### src/rtl/seq_gen_pkg.sv
// Shared types and sizing helpers for the seq_generator serial transmitter.
package seq_gen_pkg;

    typedef enum logic [1:0] {
        ST_IDLE  = 2'd0,
        ST_SHIFT = 2'd1,
        ST_PAR   = 2'd2,
        ST_GAP   = 2'd3
    } state_e;

    localparam int GAP_CNT_W = 4;

    // bit_cnt indexes the data bit currently on the line (0..width-1).
    function automatic int bit_cnt_width(input int width);
        return (width > 32'sd2) ? $clog2(width) : 32'sd1;
    endfunction

endpackage

### src/rtl/seq_gen_hold.sv
// One-entry holding register between the valid/ready input and the shifter.
module seq_gen_hold
    import seq_gen_pkg::*;
#(
    parameter int WIDTH = 8
) (
    input  logic             clk,
    input  logic             reset,
    input  logic [WIDTH-1:0] data_i,
    input  logic             valid_i,
    input  logic             load_i,
    output logic             ready_o,
    output logic [WIDTH-1:0] data_o,
    output logic             full_o
);

    logic             full_q, full_d;
    logic [WIDTH-1:0] data_q, data_d;

    // Next-state: the FSM load empties the entry; an accept fills it.
    always_comb begin
        full_d = full_q;
        data_d = data_q;
        if (load_i) begin
            full_d = 1'b0;
        end else if (valid_i && !full_q) begin
            full_d = 1'b1;
            data_d = data_i;
        end else begin
            full_d = full_q;
        end
    end

    // Holding register state.
    always_ff @(posedge clk) begin
        if (reset) begin
            full_q <= 1'b0;
            data_q <= {WIDTH{1'b0}};
        end else begin
            full_q <= full_d;
            data_q <= data_d;
        end
    end

    assign ready_o = ~full_q;
    assign data_o  = data_q;
    assign full_o  = full_q;

endmodule

### src/rtl/seq_generator.sv
// Framed MSB-first serial transmitter with programmable idle gap.
// Optional even-parity bit per frame when SEQ_GEN_PARITY_EN is defined.
module seq_generator
    import seq_gen_pkg::*;
#(
    parameter int WIDTH = 8,
    parameter int GAP   = 1
) (
    input  logic             clk,
    input  logic             reset,
    input  logic [WIDTH-1:0] data_in,
    input  logic             data_valid,
    output logic             data_ready,
    output logic             out,
    output logic             out_valid,
    output logic             done,
    output logic             busy
);

    localparam int BCW = bit_cnt_width(WIDTH);
    localparam logic [BCW-1:0]       BIT_LAST   = BCW'(WIDTH - 1);
    localparam logic [BCW-1:0]       BIT_PENULT = BCW'(WIDTH - 2);
    localparam logic [GAP_CNT_W-1:0] GAP_LAST   = GAP_CNT_W'((GAP > 32'sd0) ? (GAP - 1) : 0);

    state_e               state_q, state_d;
    logic [WIDTH-1:0]     shift_q, shift_d;
    logic [BCW-1:0]       bit_cnt_q, bit_cnt_d;
    logic [GAP_CNT_W-1:0] gap_cnt_q, gap_cnt_d;
    logic                 out_q, out_d;
    logic                 out_valid_q, out_valid_d;
    logic                 done_q, done_d;
    logic                 seek_s;
    logic                 load_s;
    logic                 hold_full_s;
    logic [WIDTH-1:0]     hold_data_s;
`ifdef SEQ_GEN_PARITY_EN
    logic                 parity_q, parity_d;
`endif

    seq_gen_hold #(.WIDTH(WIDTH)) u_hold (
        .clk     (clk),
        .reset   (reset),
        .data_i  (data_in),
        .valid_i (data_valid),
        .load_i  (load_s),
        .ready_o (data_ready),
        .data_o  (hold_data_s),
        .full_o  (hold_full_s)
    );

    // FSM next-state and next output bit; seek_s marks a frame boundary where a new word may load.
    always_comb begin
        state_d     = state_q;
        shift_d     = shift_q;
        bit_cnt_d   = bit_cnt_q;
        gap_cnt_d   = gap_cnt_q;
        out_d       = 1'b0;
        out_valid_d = 1'b0;
        done_d      = 1'b0;
        seek_s      = 1'b0;
        load_s      = 1'b0;
`ifdef SEQ_GEN_PARITY_EN
        parity_d    = parity_q;
`endif
        case (state_q)
            ST_IDLE: begin
                seek_s = 1'b1;
            end
            ST_SHIFT: begin
                if (bit_cnt_q != BIT_LAST) begin
                    out_d       = shift_q[WIDTH-1];
                    out_valid_d = 1'b1;
                    shift_d     = {shift_q[WIDTH-2:0], 1'b0};
                    bit_cnt_d   = bit_cnt_q + BCW'(1);
`ifdef SEQ_GEN_PARITY_EN
                    done_d      = 1'b0;
`else
                    done_d      = (bit_cnt_q == BIT_PENULT);
`endif
                end else begin
`ifdef SEQ_GEN_PARITY_EN
                    state_d     = ST_PAR;
                    out_d       = parity_q;
                    out_valid_d = 1'b1;
                    done_d      = 1'b1;
`else
                    if (GAP > 32'sd0) begin
                        state_d   = ST_GAP;
                        gap_cnt_d = {GAP_CNT_W{1'b0}};
                    end else begin
                        seek_s    = 1'b1;
                    end
`endif
                end
            end
`ifdef SEQ_GEN_PARITY_EN
            ST_PAR: begin
                if (GAP > 32'sd0) begin
                    state_d   = ST_GAP;
                    gap_cnt_d = {GAP_CNT_W{1'b0}};
                end else begin
                    seek_s    = 1'b1;
                end
            end
`endif
            ST_GAP: begin
                if (gap_cnt_q == GAP_LAST) begin
                    seek_s    = 1'b1;
                end else begin
                    gap_cnt_d = gap_cnt_q + GAP_CNT_W'(1);
                end
            end
            default: begin
                state_d = ST_IDLE;
            end
        endcase

        // A waiting word starts immediately, skipping IDLE, so frames run back to back.
        if (seek_s && hold_full_s) begin
            load_s      = 1'b1;
            state_d     = ST_SHIFT;
            out_d       = hold_data_s[WIDTH-1];
            out_valid_d = 1'b1;
            shift_d     = {hold_data_s[WIDTH-2:0], 1'b0};
            bit_cnt_d   = {BCW{1'b0}};
`ifdef SEQ_GEN_PARITY_EN
            parity_d    = ^hold_data_s;
`endif
        end else if (seek_s) begin
            state_d = ST_IDLE;
        end else begin
            load_s  = 1'b0;
        end
    end

    // State, datapath and output registers.
    always_ff @(posedge clk) begin
        if (reset) begin
            state_q     <= ST_IDLE;
            shift_q     <= {WIDTH{1'b0}};
            bit_cnt_q   <= {BCW{1'b0}};
            gap_cnt_q   <= {GAP_CNT_W{1'b0}};
            out_q       <= 1'b0;
            out_valid_q <= 1'b0;
            done_q      <= 1'b0;
`ifdef SEQ_GEN_PARITY_EN
            parity_q    <= 1'b0;
`endif
        end else begin
            state_q     <= state_d;
            shift_q     <= shift_d;
            bit_cnt_q   <= bit_cnt_d;
            gap_cnt_q   <= gap_cnt_d;
            out_q       <= out_d;
            out_valid_q <= out_valid_d;
            done_q      <= done_d;
`ifdef SEQ_GEN_PARITY_EN
            parity_q    <= parity_d;
`endif
        end
    end

    assign out       = out_q;
    assign out_valid = out_valid_q;
    assign done      = done_q;
    assign busy      = (state_q != ST_IDLE) || hold_full_s;

endmodule

### config.mk
export PLATFORM = ihp-sg13g2
export DESIGN_NAME = seq_generator
export DESIGN_NICKNAME = d
export VERILOG_FILES = /design/src/rtl/seq_gen_pkg.sv /design/src/rtl/seq_gen_hold.sv /design/src/rtl/seq_generator.sv
export SDC_FILE = /design/constraint.sdc
export NUM_CORES = 1
export LEC_CHECK = 0
export ABC_AREA = 1
export ABC_CLOCK_PERIOD_IN_PS = 900
export BUFFER_PORTS_ARGS = -buffer_cell sg13g2_buf_2
export CAP_MARGIN = 20
export CORE_MARGIN = 30
export CORE_UTILIZATION = 52
export CTS_CLUSTER_DIAMETER = 50
export CTS_CLUSTER_SIZE = 5
export DETAILED_ROUTE_END_ITERATION = 8
export GPL_TIMING_DRIVEN = 0
export PLACE_DENSITY_LB_ADDON = 0.1
export SYNTH_ARGS = -nofsm -noshare
export SYNTH_HDL_FRONTEND = slang
export SYNTH_SLANG_ARGS = --single-unit
### constraint.sdc
create_clock -name clk -period 0.9 [get_ports clk]
set_input_delay 0.18 -clock clk [delete_from_list [all_inputs] [get_ports clk]]
set_output_delay 0.18 -clock clk [all_outputs]
set_load 0.1 [all_outputs]
==> impl_metrics.ini, run 1 <==
[final_layout]
fin_area_um2 = 3446
antenna_cells = 0
drive_gt1_share_pct = 34.45
fin_util_pct = 73.26
final_nets = 251
area_growth_pct = 36.91

[worst_setup_path]
critPathMaxStageDelay_ns = 0.21
startpoint_type = register
crit_fanout = 8
crit_required_ns = 1.00
crit_cells = 8
crit_top_cell = nand2_2
critPathBufInv = 2
crit_arrival_ns = 1.07
crit_path_cell_trace = nor2_1 > nand3_1 > nand2_2 > nand2_2 > buf_8 > buf_16 > nand2_2 > nor3_1
regToRegSetupSlack_ns = -0.07
critPathKind = register to register
cp_top_family = simple AND/OR/NAND/NOR gates
r2r_start = gap_cnt_q[2]$_SDFFE_PP0P_
r2r-end = bit_cnt_q[0]$_SDFFE_PP0P_
rr_worst_depth = 8
cp-end-kind = register
crit_slowest_cell = dfrbpq_2

[floorplan]
core_um2 = 4703
die_x_um = 129.6
dieArea_um2 = 16790
die_height_um = 129.6
boundaryPins = 16
n_tap_cell = 0
num_rows = 18
start_util_pct = 53.51

[yosys]
synth_seq_cells = 28
seq_area_frac_synth_pct = 54.51
avgSynthCellArea_um2 = 14.98
ys_top_cells_by_area = dfrbpq_1 (55%), nand2_1 (9.5%), a21oi_1 (8.7%)
synth_top_area_share_pct = 54.51
yosysUniqueCellTypes = 20
synth_cells = 168
yosysWarnings = 1
syn-cell-area_um2 = 2517
synth_top_area_cell = dfrbpq_1
ys_top_cells_by_count = nand2_1 (33), dfrbpq_1 (28), a21oi_1 (24), inv_1 (24), nand3_1 (18)
yosysMostFrequentCell = nand2_1
synth_flop_cell = dfrbpq_1

[outcome]
violations = setup timing
status = finished, violations left

[detailed_routing]
drc = 0
routed.top_layer = Metal4
drt.antenna.violating_nets = 0
detail_route.first_pass.iterations = 4
wl_um = 4657
wl_per_cell_um = 19.57
vias = 1250
wl_metal2_um = 2432
route.metal3.wl_um = 2007
drt_iter0_drc = 66
vias_per_cell = 5.252
routed-wl-metal4_um = 217

[timing]
min_period_ns = 0.9703
fmax_mhz = 1031
tns_ns = -0.8286
drv_fanout = 0
finalHoldViolations = 0
rsz0062_at_grt = true
worst_slew_pin_slew_ns = 0.2152
final.period_utilization_pct = 107.8
finalWorstSetupSlack_ns = -0.07034
slew_viol_final = 0
maxSlewHeadroom_pct = 91.42
setup_viol = 16
worst_clock_skew_ns = 0.002973

[pwr]
cellPowerDensity_nw_per_um2 = 750.4
netSwitchingPower_mw = 0.5095
power_mw = 2.586
clkPwrFrac_pct = 13.6
combPwrFrac_pct = 16.9
power_frac_seq_pct = 69.5
p_leak_nw = 101.1
sw_frac_of_total_pct = 19.71
internal-power_mw = 2.076
irDropWorstVdd_mv = 10.35

[hold_path]
hold_start = data_in[1]
holdPathEnd = u_hold.data_o[1]$_SDFFE_PP0P_
hp-class = primary input to register
min_path_cells = 3

[global_route]
grt_pass1_vias = 1308
grt-ovfl-total = 0
grtUsageTotal_pct = 3.906
antenna_found_initial = 0
grt_max_degree = 9
grt_pass1_wl_um = 7243

[cts]
cts_hold_buffers = 0
clock_path_buffers = 2
cts_buffers = 5
clock_latency_ns = 0.21
root_buffer = buf_2
cts_num_sinks = 28
cts_tree = done
clkSlewWorstSetupHoldPaths_ns = 0.08
cts.htree.levels = 2

[place]
place.gp.congestion = 0.4912
dpl_cell_area_um2 = 2927
hpwl_um = 3263
dp_slack_ns = -0.4078
portBuffers = 14

[job]
max_cap_violations = 0
## worst reg2reg max path: stages, from the launching register on
cell,delay [ns]
dfrbpq_2,0.21
nor2_1,0.09
nand3_1,0.12
nand2_2,0.06
nand2_2,0.09
buf_8,0.10
buf_16,0.08
nand2_2,0.06
nor3_1,0.05
## cells in the final DEF, fill, tap and decap left out, drive strengths merged
cell    count
nand3b      1
tiehi      28
dfrbpq     28
nand3      18
inv        27
o21ai      11
nand2b      1
xnor2       1
nand2      37
buf        49
nor3        3
a21oi      24
nor2       10
## registers in the layout, indices dropped and copies added (netlist names)
register	count
u_hold.full_o	1
gap_cnt_q	4
bit_cnt_q	3
shift_q	7
u_hold.data_o	8
out	1
done	1
out_valid	1
state_q	2
## metrics by stage
step                hold slack (ns)  instances
finish                       0.1272        238
global route                0.09847        238
CTS                          0.1160        235
detailed placement           0.3019        215
global placement             0.2855        209
floorplan                    0.2738        195
## layout make-up
cell class,instances,area [µm²]
flip-flops and latches,28,1388
repair buffers,39,517.1
clock buffers,5,45.36
tie cells,28,203.2
multi-input cells,106,1014
inverters,27,201.4
plain buffers,5,76.20
fillers,218,1257
## worst max path at each step
stage,start,endpoint,slack (ns)
2_1_floorplan,u_hold.full_o$_SDFFE_PP0P_,busy,-0.23
3_3_place_gp,state_q[0]$_SDFFE_PP0P_,shift_q[2]$_SDFFE_PP0P_,-0.10
3_5_place_dp,u_hold.full_o$_SDFFE_PP0P_,shift_q[3]$_SDFFE_PP0P_,-0.41
4_1_cts,state_q[0]$_SDFFE_PP0P_,shift_q[3]$_SDFFE_PP0P_,-0.07
5_1_grt,state_q[1]$_SDFFE_PP0P_,shift_q[3]$_SDFFE_PP0P_,-0.14
6_report,gap_cnt_q[2]$_SDFFE_PP0P_,bit_cnt_q[0]$_SDFFE_PP0P_,-0.07
## power groups by stage
| stage | registers (mW) | logic, mW | clock network, mW |
|---|---|---|---|
| finish | 1.80 | 0.436 | 0.352 |
| CTS | 1.79 | 0.390 | 0.370 |
| floorplan | 1.84 | 0.206 | 0 |
| global route | 1.80 | 0.470 | 0.405 |
| detailed placement | 1.82 | 0.300 | 0 |
| global placement | 1.82 | 0.282 | 0 |
## per-layer routing
| metal | vias up | GRT usage, % |
|---|---|---|
| Metal4 | 0 | 0.08542 |
| Metal3 | 33 | 6.393 |
| Metal2 | 547 | 9.510 |
| Metal5 | - | 0 |
| Metal1 | 670 | - |
## repair_timing
item,in CTS,in global routing
setup buffers,17,5
setup endpoints to repair,24,28
pin swaps,12,7
gates resized for setup,43,25
## logic make-up (layout without fill, tap and decap cells)
family / Yosys count / after routing / synth area share (%)
XOR/XNOR: 1 / 1 / 0.5768
other: 1 / 28 / 0.2884
AO/OA/AOI/OAI: 35 / 35 / 12.62
flip-flops: 28 / 28 / 54.51
buffers and inverters: 33 / 76 / 9.156
AND/OR/NAND/NOR: 70 / 70 / 22.86
No activity file was read; power rests on OpenSTA's default activity.
==> inputs of run 2 (changes only) <==
--- a/config.mk
+++ b/config.mk
@@ -5,12 +5,11 @@
 export SDC_FILE = /design/constraint.sdc
 export NUM_CORES = 1
 export LEC_CHECK = 0
-export ABC_AREA = 1
 export ABC_CLOCK_PERIOD_IN_PS = 900
 export BUFFER_PORTS_ARGS = -buffer_cell sg13g2_buf_2
 export CAP_MARGIN = 20
 export CORE_MARGIN = 30
-export CORE_UTILIZATION = 52
+export CORE_UTILIZATION = 51
 export CTS_CLUSTER_DIAMETER = 50
 export CTS_CLUSTER_SIZE = 5
 export DETAILED_ROUTE_END_ITERATION = 8
==> run 2 against run 1 <==
  * The flow still finishes with violations (setup timing)
  * Sequential cell count unchanged
  * First-iteration DRC count up 36%
  * Sequential power hardly changed
  * Non-clock buffer count is 9 higher
  * Combinational power is 22% lower
  * Total power down 2.6%
  * Clock skew rose by 0.0017 ns
  * Clock power increased by 15%
  * Maximum frequency is 1.2% higher
  * Wire length is 0.37% lower
  * Utilization is 2.6 points lower
  * Worst hold slack gained 0.0019 ns
  * Critical path type unchanged
  * Highest routed layer is now Metal5
==> impl_metrics.ini, run 2 <==
[worst_setup_path]
cp-end-kind = register
crit_arrival_ns = 1.06
critPathKind = register to register
crit_fanout = 8
crit_required_ns = 1.01
rr_worst_depth = 7
startpoint_type = register

[final_layout]
area_growth_pct = 34.73
fin_util_pct = 70.64
final_cell_mix = tiehi (28), buf_1 (25), buf_2 (24)
final_nets = 235
final_cells = 225
fill_cells = 219
antenna_cells = 0
layout_commonest_cell = tiehi
largest_reg_flops = 8
drive_gt1_share_pct = 28.00

[detailed_routing]
wl_per_cell_um = 20.62
route.metal3.wl_um = 1983
wl_metal2_um = 2504
drt_iter0_drc = 90
drt.antenna.violating_nets = 0
wl_um = 4640
detail_route.first_pass.iterations = 4
vias_per_cell = 5.538
routed-wl-metal4_um = 141
vias = 1246
drc = 0

[global_route]
grt_pass1_vias = 1274
grt_max_degree = 9
grtUsageTotal_pct = 3.937
antenna_found_initial = 0
grt_pass1_wl_um = 7387
grt-ovfl-total = 0

[outcome]
status = finished, violations left
violations = setup timing

[floorplan]
boundaryPins = 16
num_rows = 18
die_height_um = 129.5
die_x_um = 129.5
core_um2 = 4703
start_util_pct = 52.43
dieArea_um2 = 16780
n_tap_cell = 0

[yosys]
yosysUniqueCellTypes = 26
yosysMostFrequentCell = dfrbpq_1
avgSynthCellArea_um2 = 17.12
yosysWarnings = 1
seq_area_frac_synth_pct = 55.64
synth_flop_cell = dfrbpq_1
ys_top_cells_by_area = dfrbpq_1 (56%), a21oi_1 (7.4%), nand2_1 (6.8%)
synth_top_area_share_pct = 55.64
ys_top_cells_by_count = dfrbpq_1 (28), nand2_1 (23), a21oi_1 (20)
synth_top_area_cell = dfrbpq_1
synth_cells = 144
synth_seq_cells = 28
syn-cell-area_um2 = 2466

[cts]
cts.htree.levels = 2
clkSlewWorstSetupHoldPaths_ns = 0.08
clock_latency_ns = 0.21
cts_buffers = 5
root_buffer = buf_2
cts_num_sinks = 28
cts_tree = done
clock_path_buffers = 2

[pwr]
irDropWorstVdd_mv = 6.222
cellPowerDensity_nw_per_um2 = 758.1
p_leak_nw = 108.3

[timing]
finalHoldViolations = 0
rsz0062_at_grt = true
fmax_mhz = 1043
finalWorstSetupSlack_ns = -0.05871
worst_clock_skew_ns = 0.004694
final.period_utilization_pct = 106.5
drv_fanout = 0
setup_viol = 13
worst_slew_pin_slew_ns = 0.2158
slew_viol_final = 0
min_period_ns = 0.9587
maxSlewHeadroom_pct = 91.40

[job]
max_cap_violations = 0

[place]
place_inst = 193
hpwl_um = 3074
portBuffers = 15
place.gp.congestion = 0.4949

[hold_path]
hp-class = primary input to register
min_path_cells = 3
run 2: cell types whose count changed in the layout (fill, tap and decap cells not counted), sizes merged, moves of 4 or more:
cell / previous run / this run
and2: 0 / 11
nor2: 10 / 5
nand3: 18 / 3
a21oi: 24 / 20
inv: 27 / 4
buf: 49 / 61
nand2: 37 / 23
a22oi: 0 / 8
run 2: per-layer routing:
layer / vias up / share of wire, % / GRT usage (%)
Metal1: 658 / - / -
Metal2: 545 / 54 / 9.681
Metal3: 37 / 43 / 6.371
Metal4: 6 / 3.0 / 0.08542
Metal5: - / 0.26 / 0
run 2: report_power, final:
part / internal [mW] / switching (mW) / total (mW)
sequential: 1.75 / 0.0267 / 1.77
clock: 0.149 / 0.257 / 0.406
combinational: 0.154 / 0.186 / 0.340
total: 2.05 / 0.469 / 2.52
run 2: logic make-up (layout without fill, tap and decap cells):
group / count (synthesis) / in the layout / synth area share, %
AND/OR/NAND/NOR: 61 / 61 / 21.86
AO/OA/AOI/OAI: 40 / 40 / 15.52
flip-flops: 28 / 28 / 55.64
buffers and inverters: 11 / 65 / 4.710
XOR/XNOR: 2 / 2 / 1.177
other: 1 / 28 / 0.2944
multiplexers: 1 / 1 / 0.8095
run 2: repair_timing:
action | 4_1_cts | 5_1_grt
endpoints found under the setup margin | 19 | 26
hold buffers | 0 | 0
setup buffers | 22 | 5
gates resized for setup | 38 | 13
gates cloned | 0 | 0
pin swaps | 25 | 14
run 2: worst paths after layout:
kind / start / endpoint / slack (ns)
hold reg to reg: u_hold.data_o[4]$_SDFFE_PP0P_ / u_hold.data_o[4]$_SDFFE_PP0P_ / 0.32
setup reg to reg: gap_cnt_q[2]$_SDFFE_PP0P_ / shift_q[2]$_SDFFE_PP0P_ / -0.06
hold / removal: data_in[1] / u_hold.data_o[1]$_SDFFE_PP0P_ / 0.13
setup / recovery: gap_cnt_q[2]$_SDFFE_PP0P_ / shift_q[2]$_SDFFE_PP0P_ / -0.06
run 2: final cells by class:
| class | count | area (µm²) | area share [%] |
|---|---|---|---|
| buffer | 6 | 70.76 | 2.130 |
| timing repair buffer | 47 | 538.9 | 16.22 |
| sequential | 28 | 1388 | 41.78 |
| clock buffer | 8 | 67.13 | 2.021 |
| tie | 28 | 203.2 | 6.117 |
| inverter | 4 | 27.22 | 0.8192 |
| multi-input combinational | 104 | 1027 | 30.91 |
run 2: through the flow:
stage               power, mW    TNS, ns  worst slack (ns)  hold slack [ns]  area (µm²)
finish                  2.518    -0.3641          -0.05871           0.1291        3322
global route            2.594     -1.184           -0.1044           0.1154        3322
CTS                     2.507    -0.4940          -0.07793           0.1141        3253
detailed placement      2.039     -4.992           -0.3476           0.2941        2859
global placement        2.030    -0.8781          -0.09305           0.2783        2809
floorplan               1.972  -0.005071         -0.005071           0.2675        2673
run 2: worst max-delay path: stages, from the launching register on:
cell and delay (ns):
dfrbpq_1 0.22, nor4_2 0.17, a22oi_1 0.10, buf_4 0.10
buf_8 0.08, buf_16 0.07, o21ai_1 0.08, a21oi_1 0.04
==> inputs of run 3 (changes only) <==
--- a/config.mk
+++ b/config.mk
@@ -5,11 +5,11 @@
 export SDC_FILE = /design/constraint.sdc
 export NUM_CORES = 1
 export LEC_CHECK = 0
-export ABC_CLOCK_PERIOD_IN_PS = 900
+export ABC_CLOCK_PERIOD_IN_PS = 1000
 export BUFFER_PORTS_ARGS = -buffer_cell sg13g2_buf_2
 export CAP_MARGIN = 20
 export CORE_MARGIN = 30
-export CORE_UTILIZATION = 51
+export CORE_UTILIZATION = 57
 export CTS_CLUSTER_DIAMETER = 50
 export CTS_CLUSTER_SIZE = 5
 export DETAILED_ROUTE_END_ITERATION = 8
==> constraint.sdc (replaced) <==
create_clock -name clk -period 1 [get_ports clk]
set_input_delay 0.2 -clock clk [delete_from_list [all_inputs] [get_ports clk]]
set_output_delay 0.2 -clock clk [all_outputs]
set_load 0.1 [all_outputs]
==> run 3 against run 2 <==
  * The run still ends with setup timing unresolved
  * Sequential cell count did not move
  * Total power decreased by 14%
  * Non-clock buffer count is 16 lower
  * Count of clock-buffer cells in the layout decreased by 3
  * Final area down 8.7%
  * Critical path type unchanged
==> impl_metrics.ini, run 3 (synthesized netlist as in run 2, its figures left out) <==
[outcome]
status = finished, violations left
violations = setup timing

[worst_setup_path]
r2r_start = gap_cnt_q[1]$_SDFFE_PP0P_
crit_slowest_cell = dfrbpq_1
critPathKind = register to register
crit_path_cell_trace = nor4_2 > a22oi_1 > buf_4 > buf_8 > buf_8 > o21ai_1
crit_arrival_ns = 1.08
crit_required_ns = 1.07
rr_worst_depth = 6
crit_top_cell = buf_8
startpoint_type = register
regToRegSetupSlack_ns = -0.009
cp-end-kind = register
critPathMaxStageDelay_ns = 0.25
crit_fanout = 8
r2r-end = out$_SDFF_PP0_

[timing]
drv_fanout = 0
maxSlewHeadroom_pct = 86.73
min_period_ns = 1.009
setup_viol = 1
worst_clock_skew_ns = 0.004847
final.period_utilization_pct = 100.9
finalHoldViolations = 0
fmax_mhz = 990.8
worst_slew_pin_slew_ns = 0.3326
slew_viol_final = 0
finalWorstSetupSlack_ns = -0.009334
rsz0062_at_grt = true

[cts]
cts_tree = done
cts_buffers = 5
clock_path_buffers = 2
clock_latency_ns = 0.21
cts.htree.levels = 2
clkSlewWorstSetupHoldPaths_ns = 0.08
cts_num_sinks = 28
root_buffer = buf_2

[global_route]
grtUsageTotal_pct = 3.936
grt-ovfl-total = 0
grt_pass1_vias = 1148
grt_pass1_wl_um = 7012
antenna_found_initial = 0
grt_max_degree = 9

[place]
place.gp.congestion = 0.4830
portBuffers = 15
dp_slack_ns = -0.2876
place_inst = 193
hpwl_um = 3310

[detailed_routing]
drc = 0
drt_iter0_drc = 109
wl_per_cell_um = 21.20
drt.antenna.violating_nets = 0
vias_per_cell = 5.714
wl_um = 4367
vias = 1177
detail_route.first_pass.iterations = 4

[final_layout]
layout_commonest_cell = tiehi
final_cell_mix = tiehi (28), dfrbpq_1 (23), buf_2 (22)
drive_gt1_share_pct = 20.87
fin_util_pct = 72.28
area_growth_pct = 22.96
final_nets = 219
antenna_cells = 0
final_cells = 206
largest_reg_flops = 8

[floorplan]
dieArea_um2 = 15820
die_height_um = 125.8
num_rows = 17
n_tap_cell = 0
start_util_pct = 58.78
core_um2 = 4195
boundaryPins = 16
die_x_um = 125.8

[hold_path]
hp-class = primary input to register
hold_start = data_in[7]
holdPathEnd = u_hold.data_o[7]$_SDFFE_PP0P_
min_path_cells = 3

[pwr]
irDropWorstVdd_mv = 9.552
cellPowerDensity_nw_per_um2 = 712.9
p_leak_nw = 86.99

[job]
max_cap_violations = 0
==> run 3: critical path: cells and delay by family (launching register included) <==
kind | cells | cell delay (ns)
DFF | 1 | 0.25
buffers and inverters | 3 | 0.25
AOI/OAI and AO/OA | 2 | 0.20
and+or+nand+nor | 1 | 0.17
==> run 3: worst max path at each step <==
stage / startpoint / endpoint / slack (ns) / cells after the start
final: gap_cnt_q[1]$_SDFFE_PP0P_ / out$_SDFF_PP0_ / -0.009 / 6
after global routing: state_q[1]$_SDFFE_PP0P_ / busy / -0.04 / 4
after CTS: gap_cnt_q[1]$_SDFFE_PP0P_ / out$_SDFF_PP0_ / 0.003 / 6
after detailed placement: state_q[1]$_SDFFE_PP0P_ / out$_SDFF_PP0_ / -0.29 / 8
after global placement: gap_cnt_q[0]$_SDFFE_PP0P_ / shift_q[2]$_SDFFE_PP0P_ / -0.03 / 6
after floorplan: u_hold.full_o$_SDFFE_PP0P_ / busy / 0.05 / 2
==> run 3: report_power, final <==
group          internal (mW)  switching [mW]
logic                 0.0943           0.152
registers               1.57          0.0253
clock network          0.101           0.216
==> run 3: area by class of cell <==
cell class	instances	area (µm²)
clock buffers	5	45.36
fillers	207	1163
inverters	4	23.59
tie cells	28	203.2
repair buffers	31	323.0
plain buffers	6	70.76
multi-input cells	104	985.2
flip-flops and latches	28	1381
==> run 3: routing by layer <==
layer   up-vias  wire length (µm)  part of all wire [%]  track usage [%]
Metal4        0               244                   5.6           0.1173
Metal2      514              2342                    54            10.67
Metal1      623                 -                     -                -
Metal3       40              1780                    41            5.583
Metal5        -                 0                     0                0
==> run 3: stage by stage <==
step,power [mW],setup TNS (ns),hold slack (ns),instance area (µm²)
2_1_floorplan,1.774,0,0.2675,2667
3_3_place_gp,1.824,-0.02780,0.2792,2803
3_5_place_dp,1.837,-2.678,0.2848,2854
4_1_cts,2.155,0,0.1446,2987
5_1_grt,2.228,-0.1121,0.1339,3032
6_report,2.162,-0.009334,0.1534,3032
==> run 3: repair_timing <==
item / CTS / global route
setup buffers: 6 / 3
pin swaps: 5 / 4
hold buffers: 0 / 0
endpoints found under the setup margin: 17 / 12
gates resized for setup: 16 / 7
endpoints found under the hold margin: 0 / 0
